<file path="src/rtl/cpu_pkg.sv">
// Shared decode definitions: instruction classes, opcode prefixes and the offset-field
// MSB positions used by the decode stage and the sign extender.
package cpu_pkg;

  localparam int DATA_W = 16;

  typedef enum logic [1:0] {
    CLASS_BL    = 2'd0,
    CLASS_BCC   = 2'd1,
    CLASS_LDST  = 2'd2,
    CLASS_OTHER = 2'd3
  } instr_class_t;

  localparam logic [2:0] OP_BL  = 3'b000;
  localparam logic [2:0] OP_BCC = 3'b001;

  localparam logic [3:0] BL_MSB       = 4'd12;
  localparam logic [3:0] BCC_MSB      = 4'd9;
  localparam logic [3:0] LDST_MSB     = 4'd6;
  localparam logic [3:0] NO_FIELD_MSB = 4'd15;

  typedef struct packed {
    logic [DATA_W-1:0] instr;
    logic [DATA_W-1:0] pc;
    logic [DATA_W-1:0] imm_raw;
    logic [3:0]        msb_num;
    logic              shift_first;
    instr_class_t      instr_class;
  } dec_entry_t;

endpackage

</file>
<file path="src/rtl/offset_field_decode.sv">
// Combinational extraction of the branch/load-store offset field, its MSB index and
// whether the offset counts halfwords (shift left by 1 before use).
module offset_field_decode
  import cpu_pkg::*;
(
  input  logic [DATA_W-1:0] instr,
  output logic [DATA_W-1:0] imm_raw,
  output logic [3:0]        msb_num,
  output logic              shift_first,
  output instr_class_t      instr_class
);

  always_comb begin
    imm_raw     = '0;
    msb_num     = NO_FIELD_MSB;
    shift_first = 1'b0;
    instr_class = CLASS_OTHER;
    if (instr[15:13] == OP_BL) begin
      imm_raw     = {3'b0, instr[12:0]};
      msb_num     = BL_MSB;
      shift_first = 1'b1;
      instr_class = CLASS_BL;
    end else if (instr[15:13] == OP_BCC) begin
      imm_raw     = {6'b0, instr[9:0]};
      msb_num     = BCC_MSB;
      shift_first = 1'b1;
      instr_class = CLASS_BCC;
    end else if (instr[15]) begin
      // Both 10x and 11x prefixes are loads/stores with a 7-bit byte offset.
      imm_raw     = {9'b0, instr[13:7]};
      msb_num     = LDST_MSB;
      instr_class = CLASS_LDST;
    end
  end

endmodule

</file>
<file path="src/rtl/decode_offset_buffer.sv">
// Two-entry FIFO between fetch and the sign extender; words are decoded on entry so the
// head outputs come straight from registered storage.
module decode_offset_buffer
  import cpu_pkg::*;
#(
  parameter int DEPTH = 2
) (
  input  logic              clk,
  input  logic              reset_n,
  input  logic              in_valid,
  output logic              in_ready,
  input  logic [DATA_W-1:0] in_instr,
  input  logic [DATA_W-1:0] in_pc,
  input  logic              flush,
  output logic              out_valid,
  input  logic              out_ready,
  output logic [DATA_W-1:0] out_instr,
  output logic [DATA_W-1:0] out_pc,
  output logic [DATA_W-1:0] imm_raw,
  output logic [3:0]        msb_num,
  output logic              shift_first,
  output logic [1:0]        instr_class
);

  dec_entry_t   buf_mem [2];
  dec_entry_t   dec_new;
  dec_entry_t   head;
  logic         rd_ptr;
  logic         wr_ptr;
  logic [1:0]   count;
  logic         push;
  logic         pop;

  logic [DATA_W-1:0] dec_imm;
  logic [3:0]        dec_msb;
  logic              dec_shift;
  instr_class_t      dec_class;

  offset_field_decode u_decode (
    .instr       (in_instr),
    .imm_raw     (dec_imm),
    .msb_num     (dec_msb),
    .shift_first (dec_shift),
    .instr_class (dec_class)
  );

  assign dec_new = '{instr: in_instr, pc: in_pc, imm_raw: dec_imm, msb_num: dec_msb,
                     shift_first: dec_shift, instr_class: dec_class};

  // Ready depends on state only, so out_ready never reaches in_ready combinationally.
  assign in_ready  = (count != 2'(DEPTH));
  assign out_valid = (count != 2'd0);
  assign push      = in_valid & in_ready;
  assign pop       = out_valid & out_ready;

  always_ff @(posedge clk) begin
    if (!reset_n) begin
      count  <= 2'd0;
      rd_ptr <= 1'b0;
      wr_ptr <= 1'b0;
      for (int i = 0; i < 2; i++) buf_mem[i] <= '0;
    end else if (flush) begin
      count  <= 2'd0;
      rd_ptr <= 1'b0;
      wr_ptr <= 1'b0;
    end else begin
      if (push) begin
        buf_mem[wr_ptr] <= dec_new;
        wr_ptr          <= ~wr_ptr;
      end
      if (pop) rd_ptr <= ~rd_ptr;
      case ({push, pop})
        2'b10:   count <= count + 2'd1;
        2'b01:   count <= count - 2'd1;
        default: count <= count;
      endcase
    end
  end

  assign head        = buf_mem[rd_ptr];
  assign out_instr   = head.instr;
  assign out_pc      = head.pc;
  assign imm_raw     = head.imm_raw;
  assign msb_num     = head.msb_num;
  assign shift_first = head.shift_first;
  assign instr_class = head.instr_class;

endmodule

</file>
<file path="config.mk">
export PLATFORM = ihp-sg13g2
export DESIGN_NAME = decode_offset_buffer
export DESIGN_NICKNAME = d
export VERILOG_FILES = /design/src/rtl/cpu_pkg.sv /design/src/rtl/offset_field_decode.sv /design/src/rtl/decode_offset_buffer.sv
export SDC_FILE = /design/constraint.sdc
export NUM_CORES = 1
export LEC_CHECK = 0
export ABC_AREA = 1
export BUFFER_PORTS_ARGS = -buffer_cell sg13g2_buf_2
export CAP_MARGIN = 10
export CORE_MARGIN = 25
export CORE_UTILIZATION = 34
export DETAILED_ROUTE_END_ITERATION = 8
export HOLD_SLACK_MARGIN = 0.03
export MAX_ROUTING_LAYER = Metal4
export SLEW_MARGIN = 20
export SYNTH_ARGS = -nofsm -noshare
export SYNTH_HDL_FRONTEND = slang
export SYNTH_SLANG_ARGS = --single-unit
</file>
<file path="constraint.sdc">
create_clock -name clk -period 0.9 [get_ports clk]
set_input_delay 0.18 -clock clk [delete_from_list [all_inputs] [get_ports clk]]
set_output_delay 0.18 -clock clk [all_outputs]
set_load 0.01 [all_outputs]
</file>
==> impl_metrics.ini, run 1 <==
[setup_path]
critical_path_required_ns = 0.72
largest_fanout_of_any_net_on_the_critical_path = 8
endpoint_kind_of_the_worst_setup_timing_path = primary output
worst_setup_path_start_kind = flop
worst_setup_path_category = flop to primary output
cp_data_arrival_time_ns = 1.01
r2r.worst_path.cells = 10

[global_routing]
grt_max_degree = 17
grt_usage_pct = 8.24
global_route_wire_length_before_repair_um = 32300
via_count_of_the_first_global_routing_pass = 4720
gr-total-overflow = 0
grt_antenna_before_repair = 0

[logic_synthesis]
dominantRegCellSynth = sg13g2_dfrbpq_1
postSynthAreaPerCell_sq_um = 17.4
distinct_cell_type_count_after_synthesis = 22
compound_gate_fraction_of_synth_area_pct = 1.56
synth_comb_area_leader = simple AND/OR/NAND/NOR gates
postSynthRegisterBits = 105
synthDominantCellAreaShare_pct = 52.1
synth-warning-count = 1
synth.cell_area_sq_um = 9870
synthSimpleGateAreaFrac_pct = 26.7
post_synth_xor_area_fraction_pct = 0.147
synthTopCellsByArea = sg13g2_dfrbpq_1 52%, sg13g2_nand2_1 14%, sg13g2_mux2_1 9.2%
mux_contribution_to_synthesized_area_pct = 9.19
post_synth_inst_count = 566
synth.yosys.seq_area_share_pct = 52.1
synth_top_cell_by_area = sg13g2_dfrbpq_1

[clocking]
tritoncts.num_buffers = 17
insertion_delay_ns = 0.31
tritoncts_num_sinks = 105
cts-root-to-sink-buffers = 2
maximum_level_of_the_cts_h_tree = 4
cts.clk_slew.worst_paths_ns = 0.03
cts.root.buffer_cell = sg13g2_buf_8
tritoncts_clock_tree = built

[die]
dieHeight_um = 220
die_area_sq_um = 48600
die-width_um = 220
core-area_sq_um = 28300
floorplan.tapcells = 0
io_pins = 94
initial_core_util_pct = 34.9
placement_rows = 44

[detailed_routing]
ant_nets = 0
drt_drc_violations_left = 0
vias_per_cell = 5.09
detail_route.iter0.violations = 217
post_drt_wl_per_cell_um = 24.8
num_vias = 4428
wl_um = 21600
drt_pre_antenna_iters = 4

[power]
power_density_nw_per_um2 = 806
vdd.ir_drop.worst_mv = 16.0
power_leakage_nw = 995
finalPower_mw = 11.5

[placed_design]
instance_area_at_placement_sq_um = 11900
gpl.final_weighted_congestion = 0.644
place.port_buffers = 90
dpl.hpwl_um = 16300

[sta]
worst_slack_ns = -0.295
final_period_minus_worst_setup_slack_ns = 1.19
number_of_max_fanout_violations_in_the_final_report = 1
setup_viol = 120
rsz0062_at_grt = true
final.setup_skew_ns = 0.0127
finalMaxSlewViolations = 0
worst_max_slew_margin_expressed_relative_to_the_limit_pct = 89.3
fin_crit_share_pct = 133
worst-slew-pin-transition_ns = 0.267
fmaxAchievable_mhz = 837
final-hold-violation-count = 0

[cells_and_area]
area.growth.synth_to_final_pct = 44.7
fraction_of_final_layout_cells_with_drive_strength_greater_than_1_pct = 34.7
non_filler_cell_area_final_sq_um = 14300
insertedDiodeCount = 0
fin_nets = 902

[hold_path]
worstHoldPathCells = 3
type_of_the_worst_min_delay_path = primary input to flop

[status]
failed_checks = fanout limit, setup timing
outcome = finished, violations left

[job]
max-cap-violations = 0
## metal layers
layer	vias up	routed length, um	GRT usage [%]
Metal2	1923	11900	15.0
Metal4	0	589	0.264
Metal3	78	9090	9.23
Metal5	-	0	-
Metal1	2427	-	-
## synth_stat cells, types with 7 or more instances
library cell and count:
sg13g2_a21oi_1 7, sg13g2_buf_1 16, sg13g2_buf_16 8, sg13g2_buf_8 12, sg13g2_dfrbpq_1 105, sg13g2_inv_1 15, sg13g2_mux2_1 50, sg13g2_nand2_1 193
sg13g2_nand2_2 16, sg13g2_nand3_1 98, sg13g2_nor2_1 16, sg13g2_o21ai_1 10
## what timing repair did
item	CTS	global route
setup buffers	14	6
hold endpoints to repair	4	18
pin swaps	25	5
setup endpoints to repair	140	152
resized for setup	101	84
hold buffers	3	9
## final timing paths
kind,end,slack (ns),startpoint
max,imm_raw[5],-0.29,flop
min,buf_mem[1][34],0.06,in_pc[11]
min reg2reg,flop,0.27,rd_ptr
max reg2reg,buf_mem[1][6],-0.03,count[0]
## cell type report
type | count | area, sq um
Fill cell | 1595 | 14000
Sequential cell | 105 | 5150
Multi-Input combinational cell | 397 | 4100
Timing Repair Buffer | 217 | 3290
Tie cell | 108 | 784
Clock buffer | 17 | 749
Inverter | 19 | 174
Clock inverter | 7 | 38.1
## power by group
part | switching (mW) | total (mW) | internal [mW]
Clock | 1.39 | 4.08 | 2.69
Combinational | 0.450 | 0.899 | 0.449
Sequential | 0.0473 | 6.54 | 6.50
## flip-flops by register name (all words and copies together) (netlist names), named ones only
name / flops
buf_mem: 100
count: 2
rd_ptr: 1
wr_ptr: 1
## cells in the final DEF (no fill, tap or decap)
cell type / count
sg13g2_nand3_1: 98
sg13g2_a21oi_2: 3
sg13g2_mux2_1: 47
sg13g2_mux2_2: 3
sg13g2_o21ai_1: 10
sg13g2_tielo: 3
sg13g2_nand2b_1: 4
sg13g2_buf_2: 95
sg13g2_buf_16: 39
sg13g2_inv_2: 1
sg13g2_nor2b_1: 1
sg13g2_tiehi: 105
sg13g2_buf_1: 52
sg13g2_dfrbpq_1: 103
sg13g2_nor2_1: 12
sg13g2_nor2_2: 5
sg13g2_buf_8: 35
sg13g2_inv_16: 2
sg13g2_nand2_2: 114
sg13g2_buf_4: 1
sg13g2_dfrbpq_2: 2
sg13g2_nand2_1: 95
sg13g2_xnor2_1: 1
sg13g2_inv_4: 2
sg13g2_dlygate4sd3_1: 12
sg13g2_a21oi_1: 4
sg13g2_inv_1: 21
## critical path, cell delays in order, from the launching register on
cell,delay [ns]
sg13g2_dfrbpq_2,0.23
sg13g2_buf_8,0.11
sg13g2_buf_16,0.08
sg13g2_mux2_2,0.19
sg13g2_buf_2,0.10
## cells by family (layout without fill, tap and decap cells)
kind of cell | Yosys count | after routing
AND/OR/NAND/NOR | 329 | 329
flip-flops | 105 | 105
buffers and inverters | 62 | 260
multiplexers | 50 | 50
AO/OA/AOI/OAI | 17 | 17
other | 2 | 108
XOR/XNOR | 1 | 1
## metrics by stage
stage	setup slack, ns	instances	TNS [ns]	utilization (%)	hold slack [ns]
final	-0.295	870	-13.88	50.6	0.0573
after global routing	-0.387	870	-22.96	50.6	0.0308
after CTS	-0.333	855	-15.75	48.2	0.0313
after detailed placement	-0.131	814	-9.39	42.1	0.278
after global placement	-0.126	814	-8.47	42.1	0.272
after floorplan	0.0246	672	0	-	0.263
No activity file was read; power rests on OpenSTA's default activity.
==> run 2: changes to the inputs <==
--- a/config.mk
+++ b/config.mk
@@ -11,9 +11,8 @@
 export CORE_MARGIN = 25
 export CORE_UTILIZATION = 34
 export DETAILED_ROUTE_END_ITERATION = 8
-export HOLD_SLACK_MARGIN = 0.03
+export HOLD_SLACK_MARGIN = 0.15
 export MAX_ROUTING_LAYER = Metal4
-export SLEW_MARGIN = 20
 export SYNTH_ARGS = -nofsm -noshare
 export SYNTH_HDL_FRONTEND = slang
 export SYNTH_SLANG_ARGS = --single-unit
==> impl_metrics.ini, run 2 (synthesis results as in run 1) <==
[sta]
rsz0062_at_grt = true
fin_crit_share_pct = 133
setup_tns_ns = -13.89
final_period_minus_worst_setup_slack_ns = 1.19
worst_slack_ns = -0.293
setup_viol = 118
finalMaxSlewViolations = 0
worst_max_slew_margin_expressed_relative_to_the_limit_pct = 89.7
worst-slew-pin-transition_ns = 0.259
final.setup_skew_ns = 0.0132
final-hold-violation-count = 0
fmaxAchievable_mhz = 839
number_of_max_fanout_violations_in_the_final_report = 1

[setup_path]
largest_fanout_of_any_net_on_the_critical_path = 8
cp_data_arrival_time_ns = 1.01
endpoint_kind_of_the_worst_setup_timing_path = primary output
r2r.worst_path.cells = 10
cp_slowest_cell = sg13g2_dfrbpq_2
critPathMaxStageDelay_ns = 0.23
critical_path_required_ns = 0.72
path_cells = buf_8 > buf_16 > mux2_2 > buf_2
worst_setup_path_category = flop to primary output
worst_setup_path_start_kind = flop

[cells_and_area]
reg_top3 = buf_mem x100, count x2
max_flop_register = buf_mem
fin_nets = 922
most-common-layout-cells = 114 x sg13g2_nand2_2, 105 x sg13g2_tiehi, 103 x sg13g2_dfrbpq_1
area.growth.synth_to_final_pct = 48.1
most_common_cell_after_layout_fill_and_taps_aside = sg13g2_nand2_2
layout.filler_cells = 1565
insertedDiodeCount = 0
fraction_of_final_layout_cells_with_drive_strength_greater_than_1_pct = 33.9
largest_reg_flops = 100
finalCoreUtilization_pct = 51.7

[detailed_routing]
wl_um = 21900
metal3RoutedLength_um = 9200
vias_per_cell = 5.08
post_drt_wl_per_cell_um = 24.6
wirelength_metal2_um = 12300
detail_route.iter0.violations = 241
wl_metal4_um = 454
num_vias = 4522
ant_nets = 0
drt_drc_violations_left = 0
drt_pre_antenna_iters = 4

[die]
initial_core_util_pct = 34.9
dieHeight_um = 220
io_pins = 94
placement_rows = 44
floorplan.tapcells = 0
core-area_sq_um = 28300
die_area_sq_um = 48600
die-width_um = 220

[clocking]
cts-root-to-sink-buffers = 2
maximum_level_of_the_cts_h_tree = 4
tritoncts_clock_tree = built
tritoncts.num_buffers = 17
cts.root.buffer_cell = sg13g2_buf_8
insertion_delay_ns = 0.31
cts.clk_slew.worst_paths_ns = 0.03
tritoncts_num_sinks = 105

[job]
max-cap-violations = 0

[global_routing]
global_route_wire_length_before_repair_um = 33100
grt_antenna_before_repair = 0
grt_usage_pct = 8.40
via_count_of_the_first_global_routing_pass = 4872
grt_max_degree = 17
gr-total-overflow = 0

[power]
intPower_mw = 9.68
share_of_total_power_in_combinational_logic_pct = 8.2
pwr-share-clk_pct = 35.2
power_leakage_nw = 985
p_seq_share_pct = 56.5
vdd.ir_drop.worst_mv = 16.0
switching_share_pct = 16.4
power.net_switching_mw = 1.90
power_density_nw_per_um2 = 792

[placed_design]
dpl.hpwl_um = 16300
place.port_buffers = 90
gpl.final_weighted_congestion = 0.644

[hold_path]
worstHoldPathCells = 4
type_of_the_worst_min_delay_path = primary input to flop

[status]
failed_checks = fanout limit, setup timing
outcome = finished, violations left
==> run 2: power groups by stage <==
stage / Combinational [mW] / Sequential [mW] / Clock (mW)
final: 0.955 / 6.54 / 4.08
after global routing: 1.04 / 6.55 / 4.33
after CTS: 0.892 / 6.54 / 4.13
after detailed placement: 0.713 / 6.60 / 0
after global placement: 0.709 / 6.60 / 0
after floorplan: 0.415 / 6.59 / 0
==> run 2: cell type report <==
cell class                      instances  area (sq um)  area share (%)
Tie cell                              108           784            5.36
Clock inverter                          7          38.1           0.261
Clock buffer                           17           749            5.13
Sequential cell                       105          5150            35.2
Inverter                               19           174            1.19
Multi-Input combinational cell        397          4100            28.1
Timing Repair Buffer                  237          3620            24.8
==> run 2: worst max-delay path: cells and delay by family, from the launching register on <==
family	cells	cell delay (ns)
buf+inv	3	0.29
flops	1	0.23
mux	1	0.19
==> run 2: path summary, 6_finish.rpt <==
check / from / end / slack (ns)
max: flop / imm_raw[5] / -0.29
max reg2reg: count[0] / buf_mem[1][6] / -0.03
min: out_ready / count[1] / 0.18
min reg2reg: rd_ptr / flop / 0.27
==> run 2: per-stage QoR <==
stage | hold WS (ns) | worst slack [ns] | cell area [sq um] | power (mW) | instances
after global routing | 0.177 | -0.387 | 14600 | 11.9 | 890
after detailed placement | 0.278 | -0.131 | 11900 | 7.31 | 814
after global placement | 0.272 | -0.126 | 11900 | 7.31 | 814
final | 0.181 | -0.293 | 14600 | 11.6 | 890
after CTS | 0.158 | -0.333 | 14100 | 11.6 | 884
after floorplan | 0.263 | 0.0246 | 10600 | 7.00 | 672
==> run 2: per-layer routing <==
layer | vias to the layer above | GRT usage (%) | part of all wire [%]
Metal1 | 2466 | - | -
Metal2 | 1996 | 15.2 | 56
Metal3 | 60 | 9.40 | 42
Metal4 | 0 | 0.264 | 2.1
Metal5 | - | - | 0
==> run 2: timing repair <==
item,CTS,global route
endpoints found under the hold margin,64,0
pin swaps,25,6
setup endpoints to repair,140,152
resized for setup,101,84
setup buffers,14,6
hold buffers,32,0
==> run 3: changes to the inputs <==
--- a/config.mk
+++ b/config.mk
@@ -10,6 +10,7 @@
 export CAP_MARGIN = 10
 export CORE_MARGIN = 25
 export CORE_UTILIZATION = 34
+export CTS_BUF_LIST = sg13g2_buf_8
 export DETAILED_ROUTE_END_ITERATION = 8
 export HOLD_SLACK_MARGIN = 0.15
 export MAX_ROUTING_LAYER = Metal4
==> impl_metrics.ini, run 3 (synthesis results as in run 1) <==
[placed_design]
dpl.hpwl_um = 16300
gpl.final_weighted_congestion = 0.644
pre_cts_slack_ns = -0.131
place.port_buffers = 90

[clocking]
cts.root.buffer_cell = sg13g2_buf_8
cts-root-to-sink-buffers = 2
maximum_level_of_the_cts_h_tree = 4
insertion_delay_ns = 0.24
tritoncts.num_buffers = 17
tritoncts_num_sinks = 105
cts.clk_slew.worst_paths_ns = 0.03
tritoncts_clock_tree = built

[die]
dieHeight_um = 220
die-width_um = 220
die_area_sq_um = 48600
io_pins = 94
placement_rows = 44
core-area_sq_um = 28300
initial_core_util_pct = 34.9
floorplan.tapcells = 0

[sta]
final_period_minus_worst_setup_slack_ns = 1.12
worst-slew-pin-transition_ns = 0.197
final-hold-violation-count = 0
finalMaxSlewViolations = 0
final.setup_skew_ns = 0.00511
worst_hold_slack_ns = 0.196
setup_viol = 134
fmaxAchievable_mhz = 895
fin_crit_share_pct = 124
number_of_max_fanout_violations_in_the_final_report = 1
worst_max_slew_margin_expressed_relative_to_the_limit_pct = 92.1
rsz0062_at_grt = true
worst_slack_ns = -0.218

[setup_path]
critical_path_required_ns = 0.72
rr_startpoint = count[0]
endpoint_kind_of_the_worst_setup_timing_path = primary output
worst_setup_path_start_kind = flop
reg2reg_to = buf_mem[0][36]
worst_setup_path_category = flop to primary output
cp_data_arrival_time_ns = 0.94
r2r.worst_path.cells = 10
reg2reg_setup_slack_ns = -0.06
largest_fanout_of_any_net_on_the_critical_path = 8

[cells_and_area]
area.growth.synth_to_final_pct = 45.1
reg_top3 = buf_mem x100, count x2
insertedDiodeCount = 0
fraction_of_final_layout_cells_with_drive_strength_greater_than_1_pct = 29.9
most_common_cell_after_layout_fill_and_taps_aside = sg13g2_nand2_1
most-common-layout-cells = 136 x sg13g2_nand2_1, 105 x sg13g2_tiehi, 102 x sg13g2_dfrbpq_1
fin_nets = 921
largest_reg_flops = 100
max_flop_register = buf_mem

[hold_path]
timing.hold.worst_endpoint = buf_mem[0][53]
min_from = in_instr[14]
worstHoldPathCells = 4
type_of_the_worst_min_delay_path = primary input to flop

[power]
switching_share_pct = 16.5
intPower_mw = 8.41
power_density_nw_per_um2 = 703
power.net_switching_mw = 1.66
pwr-share-clk_pct = 25.5
power_leakage_nw = 993
p_seq_share_pct = 64.9
finalPower_mw = 10.1
vdd.ir_drop.worst_mv = 8.05
share_of_total_power_in_combinational_logic_pct = 9.6

[global_routing]
grt_max_degree = 17
via_count_of_the_first_global_routing_pass = 4775
gr-total-overflow = 0
grt_usage_pct = 8.28
grt_antenna_before_repair = 0
global_route_wire_length_before_repair_um = 32700

[status]
failed_checks = fanout limit, setup timing
outcome = finished, violations left

[detailed_routing]
ant_nets = 0
drt_pre_antenna_iters = 4
drt_drc_violations_left = 0
post_drt_wl_per_cell_um = 24.4
wl_um = 21700
vias_per_cell = 5.07
detail_route.iter0.violations = 217
num_vias = 4510

[job]
max-cap-violations = 0
[run 3: worst max path at each step]
stage             from        endpoint  depth (start not counted)
6_report          flop      imm_raw[5]                          4
5_1_grt           flop      imm_raw[5]                          4
4_1_cts           flop      imm_raw[5]                          4
3_5_place_dp   reset_n  buf_mem[0][45]                          6
3_3_place_gp   reset_n  buf_mem[0][45]                          6
2_1_floorplan     flop      msb_num[0]                          4
[run 3: power groups by stage]
stage	registers, mW	clock network (mW)	logic (mW)
floorplan	6.59	0	0.415
global placement	6.60	0	0.709
detailed placement	6.60	0	0.713
CTS	6.54	2.63	0.891
global route	6.54	2.82	1.06
finish	6.54	2.57	0.964
[run 3: cell type report]
cell class / instances / area [sq um]
Clock inverter: 7 / 38.1
Timing Repair Buffer: 236 / 3820
Fill cell: 1597 / 13900
Clock buffer: 17 / 401
Sequential cell: 105 / 5150
Multi-Input combinational cell: 397 / 3960
Inverter: 19 / 185
Tie cell: 108 / 784
[run 3: through the flow]
stage	util, %	TNS, ns	area (sq um)	cells
3_5_place_dp	42.1	-9.39	11900	814
6_report	50.7	-10.74	14300	889
5_1_grt	50.7	-19.56	14300	889
2_1_floorplan	-	0	10600	672
4_1_cts	48.5	-12.51	13700	879
3_3_place_gp	42.1	-8.47	11900	814
[run 3: what timing repair did]
| action | 4_1_cts | 5_1_grt |
|---|---|---|
| endpoints found under the hold margin | 59 | 0 |
| setup buffers | 12 | 12 |
| gates cloned | 0 | 0 |
| pin swaps | 10 | 10 |
| endpoints found under the setup margin | 144 | 155 |
| hold buffers | 30 | 0 |
| gates resized for setup | 92 | 72 |
[run 3: worst max-delay path, stage by stage, from the launching register on]
cell	delay [ns]
sg13g2_dfrbpq_2	0.23
sg13g2_buf_8	0.11
sg13g2_buf_16	0.08
sg13g2_mux2_2	0.19
sg13g2_buf_2	0.10
[run 3: per-layer routing]
| metal | routed length (um) | vias up | share of wire, % | track usage [%] |
|---|---|---|---|---|
| Metal1 | - | 2467 | - | - |
| Metal2 | 11900 | 1980 | 55 | 15.0 |
| Metal3 | 9220 | 63 | 42 | 9.38 |
| Metal4 | 643 | 0 | 3.0 | 0.155 |
| Metal5 | 0 | - | 0 | - |
